This run uses the ASAP7 PDK with modified .lib files. The gates' delay, capacitance and power values were changed, so the results differ from those of the original ASAP7. The other PDK files (.lef, .gds, wire RC) are unchanged.

File: src/rtl/program_counter.sv
// program_counter: architectural PC register for the single-cycle RV32I core.
// Captures the next-PC mux output on every rising clk edge and presents it as
// the instruction fetch address. Reset is asynchronous, active-low, and forces
// the boot vector. Stores Next_PC bit-exact: no alignment masking or arithmetic.
//
// Optional build macro: PC_STALL_EN
//   Adds input pc_en. 1 = load Next_PC, 0 = hold. Reset still overrides it.
//   When undefined, the port list is exactly clk, reset, Next_PC, Current_PC.
module program_counter #(
  parameter int              XLEN         = 32,
  parameter logic [XLEN-1:0] RESET_VECTOR = 32'h0000_0000
) (
  input  logic            clk,
  input  logic            reset,
`ifdef PC_STALL_EN
  input  logic            pc_en,
`endif
  input  logic [XLEN-1:0] Next_PC,
  output logic [XLEN-1:0] Current_PC
);

  logic            w_load;
  logic [XLEN-1:0] r_pc;

`ifdef PC_STALL_EN
  assign w_load = pc_en;
`else
  assign w_load = 1'b1;
`endif

  // PC register: async reset to the boot vector, otherwise load on enabled edges
  always_ff @(posedge clk or negedge reset) begin
    if (!reset)      r_pc <= RESET_VECTOR;
    else if (w_load) r_pc <= Next_PC;
  end

  assign Current_PC = r_pc;

endmodule

File: config.mk
export PLATFORM = asap7
export DESIGN_NAME = program_counter
export DESIGN_NICKNAME = d
export VERILOG_FILES = /design/src/rtl/program_counter.sv
export SDC_FILE = /design/constraint.sdc
export NUM_CORES = 1
export LEC_CHECK = 0
export ABC_CLOCK_PERIOD_IN_PS = 130
export BUFFER_PORTS_ARGS = -buffer_cell BUFx2_ASAP7_75t_R
export CORE_ASPECT_RATIO = 1.5
export CORE_UTILIZATION = 40
export CORNER = WC
export CTS_CLUSTER_DIAMETER = 5
export CTS_CLUSTER_SIZE = 24
export DETAILED_ROUTE_END_ITERATION = 8
export PLACE_DENSITY = 0.88
export SKIP_CTS_REPAIR_TIMING = 1
export SYNTH_ARGS = -nofsm -noshare
export SYNTH_HDL_FRONTEND = slang
export SYNTH_SLANG_ARGS = --single-unit
export WC_NLDM_LIB_FILES = /design/modified/asap7sc7p5t_AO_RVT_SS_nldm_211120.lib /design/modified/asap7sc7p5t_INVBUF_RVT_SS_nldm_220122.lib /design/modified/asap7sc7p5t_OA_RVT_SS_nldm_211120.lib /design/modified/asap7sc7p5t_SIMPLE_RVT_SS_nldm_211120.lib /design/modified/asap7sc7p5t_SEQ_RVT_SS_nldm_220123.lib
File: constraint.sdc
# times in ps, capacitances in fF
create_clock -name clk -period 130 [get_ports clk]
set_input_delay 6.5 -clock clk [delete_from_list [all_inputs] [get_ports clk]]
set_output_delay 6.5 -clock clk [all_outputs]
set_load 5 [all_outputs]
File: asap7_excerpts/config.mk
# Some lines of asap7/config.mk
# A value set with ?= is a default, which the design's own settings replace.
export DONT_USE_CELLS          = *x1p*_ASAP7* *xp*_ASAP7*
export DONT_USE_CELLS          += SDF* ICG*
export IO_PLACER_H             ?= M4
export IO_PLACER_V             ?= M5
export MIN_ROUTING_LAYER       ?= M2
export MIN_CLK_ROUTING_LAYER   ?= M4
export MAX_ROUTING_LAYER       ?= M7
File: asap7_excerpts/tech.lef
# Some lines of asap7/lef/asap7_tech_1x_201209.lef
LAYER M2
  TYPE ROUTING ;
  DIRECTION HORIZONTAL ;
  WIDTH 0.018 ;
  PITCH 0.045 0.036 ;
END M2
LAYER M3
  TYPE ROUTING ;
  DIRECTION VERTICAL ;
  PITCH 0.036 ;
  WIDTH 0.018 ;
END M3
LAYER M4
  TYPE ROUTING ;
  DIRECTION HORIZONTAL ;
  PITCH 0.048 ;
  WIDTH 0.024 ;
END M4
LAYER M5
  TYPE ROUTING ;
  DIRECTION VERTICAL ;
  PITCH 0.048 ;
  WIDTH 0.024 ;
END M5
LAYER M6
  TYPE ROUTING ;
  DIRECTION HORIZONTAL ;
  PITCH 0.064 ;
  WIDTH 0.032 ;
END M6
LAYER M7
  TYPE ROUTING ;
  DIRECTION VERTICAL ;
  PITCH 0.064 ;
  WIDTH 0.032 ;
  TYPE ROUTING ;
  DIRECTION VERTICAL ;
END M7
# Some lines of asap7/lef/asap7sc7p5t_28_R_1x_220121a.lef
SITE asap7sc7p5t
  CLASS CORE ;
  SIZE 0.054 BY 0.270 ;
END asap7sc7p5t
File: asap7_excerpts/setRC.tcl
# Some lines of asap7/setRC.tcl
# Resistance in kohm and capacitance in fF, per um of wire. Final timing uses extracted values instead.
set_layer_rc -layer M2 -resistance 4.62311E-02 -capacitance 1.84542E-01
set_layer_rc -layer M3 -resistance 3.63251E-02 -capacitance 1.53955E-01
set_layer_rc -layer M4 -resistance 2.03083E-02 -capacitance 1.89434E-01
set_layer_rc -layer M5 -resistance 1.93005E-02 -capacitance 1.71593E-01
set_layer_rc -layer M6 -resistance 1.18619E-02 -capacitance 1.76146E-01
set_layer_rc -layer M7 -resistance 1.25311E-02 -capacitance 1.47030E-01
set_wire_rc -signal -resistance 3.23151E-02 -capacitance 1.73323E-01
set_wire_rc -clock -resistance 5.13971E-02 -capacitance 1.44549E-01
File: asap7_excerpts/modified/cells.lib
/* modified .lib: these are not the original PDK's values */
/* An excerpt, not the whole library; the values are the modified ones that the flow read. It holds,
   for a selection of cell families, the type with the most instances after synthesis (run 1). It
   also covers part of the worst setup path after layout (run 1). Some of that path's arcs have
   their delay table, with only the index points near the path's slews and loads. The other tables
   are samples, cut to their first index points. All files have the units and conditions of the
   first. Everything else is left out. */
/* /design/modified/asap7sc7p5t_INVBUF_RVT_SS_nldm_220122.lib (modified) */
library (asap7sc7p5t_INVBUF_RVT_SS_nldm_211120) {
  delay_model : table_lookup;
  capacitive_load_unit (1,ff);
  leakage_power_unit : "1pW";
  time_unit : "1ps";
  voltage_unit : "1V";
  nom_voltage : 0.63;
  lu_table_template (delay_template_7x7_x1) {
    variable_1 : input_net_transition;
    variable_2 : total_output_net_capacitance;
  }
  power_lut_template (power_template_7x7_x1) {
    variable_1 : input_transition_time;
    variable_2 : total_output_net_capacitance;
  }
  cell (BUFx6f_ASAP7_75t_R) {
    area : 0.1458;
    pin (Y) {
      direction : output;
      function : "A";
      timing () {
        related_pin : "A";
        timing_sense : positive_unate;
        timing_type : combinational;
        cell_rise (delay_template_7x7_x1) {
          index_1 ("20, 40");
          index_2 ("2.88, 5.76, 11.52");
          values ( \
            "36.7873, 42.0836, 51.4792", \
            "46.0778, 51.3404, 60.8714" \
          );
        }
      }
    }
    pin (A) {
      direction : input;
      capacitance : 0.951354;
      rise_capacitance : 0.951354;
      fall_capacitance : 0.950317;
    }
  }
  cell (INVx3_ASAP7_75t_R) {
    area : 0.0729;
    leakage_power () {
      value : 1103.16;
    }
    pin (Y) {
      direction : output;
      function : "!A";
      timing () {
        related_pin : "A";
        timing_sense : negative_unate;
        timing_type : combinational;
        cell_rise (delay_template_7x7_x1) {
          index_1 ("20, 40, 80, 160");
          index_2 ("1.44, 2.88");
          values ( \
            "17.9667, 23.4283", \
            "23.6772, 31.2678", \
            "30.8743, 41.414", \
            "40.0234, 54.6576" \
          );
        }
      }
      internal_power () {
        related_pin : "A";
        rise_power (power_template_7x7_x1) {
          index_1 ("5, 10");
          index_2 ("1.44, 2.88");
          values ( \
            "0.321963, 0.329991", \
            "0.307837, 0.314572" \
          );
        }
      }
    }
    pin (A) {
      direction : input;
      capacitance : 1.72428;
      rise_capacitance : 1.72428;
      fall_capacitance : 1.72179;
    }
  }
}
/* /design/modified/asap7sc7p5t_SIMPLE_RVT_SS_nldm_211120.lib (modified) */
library (asap7sc7p5t_SIMPLE_RVT_SS_nldm_211120) {
  cell (TIEHIx1_ASAP7_75t_R) {
    area : 0.04374;
    leakage_power () {
      value : 1.04952;
    }
    pin (H) {
      direction : output;
      function : "1";
    }
  }
}
/* /design/modified/asap7sc7p5t_SEQ_RVT_SS_nldm_220123.lib (modified) */
library (asap7sc7p5t_SEQ_RVT_SS_nldm_220123) {
  lu_table_template (delay_template_7x7) {
    variable_1 : input_net_transition;
    variable_2 : total_output_net_capacitance;
  }
  power_lut_template (passive_power_template_7x1) {
    variable_1 : input_transition_time;
  }
  cell (DFFASRHQNx1_ASAP7_75t_R) {
    area : 0.37908;
    leakage_power () {
      value : 3163.47;
    }
    pin (QN) {
      direction : output;
      function : "IQN";
      timing () {
        related_pin : "CLK";
        timing_sense : non_unate;
        timing_type : rising_edge;
        cell_fall (delay_template_7x7) {
          index_1 ("20, 40, 80");
          index_2 ("1.44, 2.88");
          values ( \
            "108.562, 124.754", \
            "116.433, 132.636", \
            "129.032, 145.236" \
          );
        }
      }
    }
    pin (CLK) {
      direction : input;
      capacitance : 0.360205;
      rise_capacitance : 0.360205;
      fall_capacitance : 0.359719;
      internal_power () {
        when : "(!D * !RESETN * !SETN * !QN)";
        rise_power (passive_power_template_7x1) {
          index_1 ("5, 10, 20");
          values ( \
            "0.191041, 0.189626, 0.187385" \
          );
        }
      }
    }
    pin (D) {
      direction : input;
      capacitance : 0.438083;
      rise_capacitance : 0.438083;
      fall_capacitance : 0.433005;
    }
    pin (RESETN) {
      direction : input;
      capacitance : 0.584341;
      rise_capacitance : 0.584341;
      fall_capacitance : 0.581885;
    }
    pin (SETN) {
      direction : input;
      capacitance : 0.85192;
      rise_capacitance : 0.85192;
      fall_capacitance : 0.851497;
    }
    ff (IQN,IQNN) {
      clear : "!SETN";
      clocked_on : "CLK";
      next_state : "!D";
      preset : "!RESETN";
    }
  }
}
The following results are with the modified .lib, not the original.
# The excerpt's cells in the synthesized netlist (run 1)
[synth_cells_by_type]
columns = ["cell_type", "n", "area_um2"]
rows = [
  ["DFFASRHQNx1", 32, 12.131],
  ["INVx3", 32, 2.333],
  ["TIEHIx1", 1, 0.044],
  ["all cells", 65, 14.507],
]

# Worst setup path after layout (run 1), arc by arc
# Loads are pin plus wire capacitance. Wire resistance can move a delay away from a plain table lookup.
[layout_launch]
path_kind = "register -> output"
launch_clk_at_ps = 107.3
[layout_path_arcs]
columns = ["cell_type", "arc", "edge_in_out", "wire_delay_in_ps", "input_transition_ps", "load_cap_fF", "cell_delay_ps", "out_arrival_ps"]
rows = [
  ["DFFASRHQNx1", "CLK to QN", "rise to fall", 0.0, 64.9, 2.64, 137.5, 244.8],
  ["INVx3", "A to Y", "fall to rise", 0.6, 66.5, 1.41, 28.2, 273.6],
  ["BUFx6f", "A to Y", "rise to rise", 0.2, 33.9, 5.47, 47.7, 321.4],
]
[layout_path_end]
arrival_time_ps = 322.1
required_time_ps = 123.5
slack_ps = -198.6

The following results are with the modified .lib, not the original.
==> impl_results.md, run 1 <==
* Slew margin rel. at between 50% and 60%
* Critical Path End: Current_PC[10]
* Maximum number of pins on one net before global-route repair at 18
* Routed length on M4 at 58 µm
* Via count of the first global-routing pass at 964
* Critical Path Stages at 2
* Utilization of the core after routing at 92.6%
* Global-route usage over all layers at 5.56%
* DR WL/cell at 1.84 µm
* Total iterations of the first detailed-routing run at 4
* Max Transition Viols Final at 0
* Critical-path cell list: INVx3 -> BUFx6f
* Hold WC Path Type: in -> reg
* Share of total power in combinational logic at 27.9%
* Gate Count Post-Synth at 65
* Critical Path RT at 124 ps
* Total of fill cells in the finished design at around 100
* Floorplan die width at 6.92 µm
* Crit path buffers/inverters at 2
* Post-detailed-routing wire length at 598 µm
* Via/cell ratio at roughly 4.7
* Standard cell core area at 35.4 µm²
* Tmin final at 329 ps
* Arrival time at the worst endpoint at about 320 ps
* Main area contributors after synthesis: DFFASRHQNx1 (84%), INVx3 (16%), TIEHIx1 (0.30%)
* Share of cells above drive strength 1 at 76.4%
* Count of final setup violators at 32
* Wire length on M2 at 128 µm
* Total Nets Final at 304
* Final period util at 253%
* Number of cells in the finished layout apart from fillers at 325
* Family with the most delay on the worst path: flip-flops
* Total length of routed M3 wires at 366 µm
* Die Ht at 9.38 µm
* Number of clock sinks seen by CTS at 32
* Slew at the pin with the worst max-slew slack at 139 ps
* Share of power burned in registers at 41.3%
* Result of the run: finished, violations left
* Final-report hold violation count at 0
* Top Metal Used: M5
* Number of flip-flops under the largest register name at 32
* Internal power at roughly 0.30 mW
* Count of input and output buffers at 65
* Number of multi-input logic gates at 0
* Weighted congestion reported at the end of routability-driven placement at 0.541
* Total leakage power at 211 nW
* Pwr Total at 0.439 mW
* Power spent charging and discharging nets at between 0.1 and 0.15 mW
* Htree depth at 2
* Share of the yosys chip area belonging to registers at 83.6%
* Crit path setup slack, layout at -199 ps
* Clock Pin Slew Worst Setup and Hold Paths at roughly 65 ps
* Detailed placement HPWL at 237 µm
* Maximum fanout count along the critical path at 1
* Clock network fraction of design power at 30.8%
* Full die area at 64.9 µm²
* Core Rows at 27
* #FFs+latches synth at 32
* Remaining Overflow, GRT at 0
* Critical path class: reg -> out
* TritonCTS clock tree: done
* Maximum vdd drop at about 7 mV
* DRC violations left at 0
* CTS max path bufs at 2
* # Max-Cap Violations at 0
* Total power density per cell area at 13400 nW/µm²
* Post-synth top area share at 83.6%
* Violations in the final reports: setup timing
* First-pass GRT wire length at 429 µm
* Post-route antenna net violation count at 0
* Area growth from synthesis to layout at 126%
* Synthesized cell area at between 10 and 15 µm²
* Launching element of the worst setup path: Current_PC[10]
* Worst setup EP type: output port
* Initial detailed-routing violation count at 19
* Multi-input logic area at 0 µm²
* Root Driver: BUFx2
* Startpoint type of the worst setup path: register
* Leading area contributor after synthesis: DFFASRHQNx1
* Cts bufs inserted at 5
* Sw Share at a little under a third
* Per-instance average area after synthesis at 0.223 µm²
* Number of warnings issued by yosys at 1
* Unrepaired setup endpoints after global routing: yes
* Fmax at just over 3000 MHz
* Unique cell type count in the Yosys netlist at 3
* Cell type of the slowest stage on the worst timing path: DFFASRHQNx1
* Starting density of the core at about two fifths
* Vias after detailed routing at 1533
* Antenna fix cells at 0
* Delay contributed by the slowest stage of the critical path at 138 ps
* Placed Cells incl. Taps at 217
* Io pins at 66
[cells in the final DEF (no fill, tap or decap), drive strengths merged]
cell       synthesis  layout
TIEHI              1      32
DFFASRHQN         32      32
INV               32      33
BUF                0     174
[power groups by stage]
stage,clock [mW],combinational (mW),sequential [mW]
2_1_floorplan,0,0.0346,0.185
3_3_place_gp,0,0.0638,0.185
3_5_place_dp,0,0.0644,0.185
4_1_cts,0.131,0.0645,0.180
5_1_grt,0.142,0.126,0.182
6_report,0.136,0.123,0.181
[tightest hold or removal path, stage by stage]
cell and delay [ps]:
BUFx2 32, BUFx2 39, BUFx2 39, BUFx2 39
[per-stage QoR]
| stage | instance area (µm²) | TNS (ps) | hold WS [ps] | setup WS, ps |
|---|---|---|---|---|
| finish | 32.8 | -5889 | 9.14 | -199 |
| global route | 32.8 | -6293 | 3.09 | -210 |
| CTS | 23.2 | -6173 | -107 | -200 |
| detailed placement | 22.4 | -2109 | 21.3 | -71.6 |
| global placement | 22.4 | -2066 | 21.0 | -68.3 |
| floorplan | 15.9 | -782 | -25.7 | -24.4 |
[logic make-up after synthesis]
logic type	synth area share, %
other cells	0.302
buf+inv	16.1
flops	83.6
[how the worst min path moves through the flow]
stage,from,endpoint,slack (ps),cells after the start
3_3_place_gp,Next_PC[30],Current_PC[30],21,1
6_report,Next_PC[5],Current_PC[5],9,4
2_1_floorplan,reset,Current_PC[0],-26,0
3_5_place_dp,Next_PC[24],Current_PC[24],21,1
4_1_cts,Next_PC[5],Current_PC[5],-107,1
5_1_grt,Next_PC[5],Current_PC[5],3,4
[area by class of cell]
| type | instances | area [µm²] | share of cell area (%) |
|---|---|---|---|
| clock buffers | 7 | 0.714 | 2.18 |
| clock inverters | 1 | 0.0583 | 0.178 |
| inverters | 32 | 2.33 | 7.11 |
| flip-flops and latches | 32 | 12.1 | 37.0 |
| well taps | 54 | 1.57 | 4.80 |
| tie cells | 32 | 1.40 | 4.27 |
| repair buffers | 167 | 14.6 | 44.5 |
[cells in the mapped netlist]
library cell   n
DFFASRHQNx1   32
INVx3         32
TIEHIx1        1
[metal layers]
layer / GRT usage, % / up-vias
M1: - / 539
M2: 7.30 / 788
M3: 10.9 / 155
M4: 4.05 / 51
M5: 5.42 / 0
M6: 0 / 0
M7: 0 / -
Note: power is estimated with default switching activity, not from simulation.
==> run 2, diff against run 1 <==
ABC_AREA = 0   (was unset)
CORE_ASPECT_RATIO = 1.4   (was 1.5)
PLACE_DENSITY = 0.73   (was 0.88)
The following results are with the modified .lib, not the original.
==> run 2 against run 1 <==
  * The flow still finishes with violations (setup timing)
  * Critical path depth stayed put
  * Combinational power hardly changed
  * Total power is 12% lower
  * Sequential share of layout area is 0.72 points higher
  * Hold slack worse by 6.7 ps
  * Critical endpoint is now Current_PC[6]
  * Largest power group unchanged
==> impl_results.md, run 2 (same netlist as run 1, synthesis figures left out) <==
* First-pass GRT wire length at roughly 410 µm
* Max Transition Viols Final at 0
* Die Ht at 9.13 µm
* Htree depth at 2
* Count of final setup violators at 32
* Post-route antenna net violation count at 0
* Initial detailed-routing violation count at 8
* # Max-Cap Violations at 0
* Startpoint type of the worst setup path: register
* Standard cell core area at approximately 35 µm²
* Violations in the final reports: setup timing
* Routed length on M4 at 34 µm
* Total of fill cells in the finished design at 109
* Starting density of the core at 41.1%
* Final-report hold violation count at 0
* Slew margin rel. at 74.2%
* Family with the most delay on the worst path: flip-flops
* Number of clock sinks seen by CTS at 32
* Tmin final at 310 ps
* Global-route usage over all layers at 5.30%
* Utilization of the core after routing at 91.3%
* Delay contributed by the slowest stage of the critical path at 128 ps
* Count of input and output buffers at 65
* Share of cells above drive strength 1 at 75.9%
* DRC violations left at 0
* Critical Path RT at 124 ps
* Total iterations of the first detailed-routing run at 3
* Final period util at 238%
* Finished layout cell area at 32.2 µm²
* Number of multi-input logic gates at 0
* Worst setup slack after placement at -68.4 ps
* Top library cells by usage in the layout, fill and taps aside: BUFx2 (137), BUFx6f (33), DFFASRHQNx1 (32), TIEHIx1 (32), INVx3 (32)
* Slew at the pin with the worst max-slew slack at 82.7 ps
* Number of flip-flops under the largest register name at 32
* Full die area at 64.7 µm²
* Weighted congestion reported at the end of routability-driven placement at 0.530
* Vias after detailed routing at 1433
* DR WL/cell at roughly 1.6 µm
* Critical path class: reg -> out
* Cell type of the slowest stage on the worst timing path: DFFASRHQNx1
* Critical-path cell list: INVx3 -> BUFx6f
* Core Rows at 26
* Commonest non-fill, non-tap cell in the layout: BUFx2
* Fmax at 3230 MHz
* Antenna fix cells at 0
* Multi-input logic area at 0 µm²
* Area growth from synthesis to layout at 122%
* Via count of the first global-routing pass at 996
* Wire length on M2 at 134 µm
* Io pins at 66
* Floorplan die width at a little over 7 µm
* CTS max path bufs at 2
* Power spent charging and discharging nets at between 0.1 and 0.15 mW
* Maximum fanout count along the critical path at 1
* Total Nets Final at 302
* Remaining Overflow, GRT at 0
* Cts bufs inserted at 5
* Maximum vdd drop at 6.39 mV
* Total leakage power at 206 nW
* Root Driver: BUFx2
* Share of power burned in registers at 47.1%
* Hold WC Path Type: in -> async
* Clock Pin Slew Worst Setup and Hold Paths at 53 ps
* Internal power at 0.265 mW
* Result of the run: finished, violations left
* Via/cell ratio at 4.51
* Sw Share at around 31%
* Total length of routed M3 wires at 308 µm
* TritonCTS clock tree: done
* Total power density per cell area at 12000 nW/µm²
* Post-detailed-routing wire length at 523 µm
* Maximum number of pins on one net before global-route repair at 33
* Unrepaired setup endpoints after global routing: yes
* Post-place instance area at 22.3 µm²
* Arrival time at the worst endpoint at 303 ps
* Share of total power in combinational logic at 31.3%
* Detailed placement HPWL at 227 µm
* Crit path buffers/inverters at 2
* Worst setup EP type: output port
* Crit path setup slack, layout at -180 ps
* Setup TNS at -5539 ps
* Clock network fraction of design power at between 20% and 30%
==> run 2: changes by cell type in the layout (fill, tap and decap cells not counted), sizes merged <==
cell,before,now
BUF,174,170
INV,33,32
==> run 2: layout make-up <==
class | instances | area (µm²) | share of cell area [%]
Tie cell | 32 | 1.40 | 4.35
Inverter | 32 | 2.33 | 7.25
Sequential cell | 32 | 12.1 | 37.7
Tap cell | 52 | 1.52 | 4.71
Clock buffer | 5 | 0.365 | 1.13
Timing Repair Buffer | 165 | 14.4 | 44.9
==> run 2: metal layers <==
metal	vias to the layer above	track usage [%]	part of all wire [%]
M7	-	0	0
M5	0	6.83	8.8
M2	746	5.89	26
M6	0	0	0
M3	104	10.2	59
M4	51	3.43	6.5
M1	532	-	-
==> run 2: path summary, 6_finish.rpt <==
kind	from	to	slack, ps	cells after the start
setup / recovery	Current_PC[6]	Current_PC[6]	-180	2
hold / removal	reset	Current_PC[4]	2	4
max in group asynchronous	reset	Current_PC[18]	11	5
min in group clk	Next_PC[14]	Current_PC[14]	19	4
==> run 2: power groups by stage <==
stage	registers, mW	logic, mW	clock network (mW)
detailed placement	0.185	0.0638	0
floorplan	0.185	0.0346	0
global placement	0.185	0.0631	0
CTS	0.180	0.0640	0.0833
global route	0.182	0.125	0.0897
finish	0.181	0.120	0.0834
==> run 2: metrics by stage <==
stage               instances  hold WS (ps)  total power, mW
floorplan                  96         -25.7            0.219
global placement          214          21.0            0.248
detailed placement        214          21.3            0.249
CTS                       219         -98.2            0.328
global route              318         0.118            0.396
finish                    318          2.44            0.385
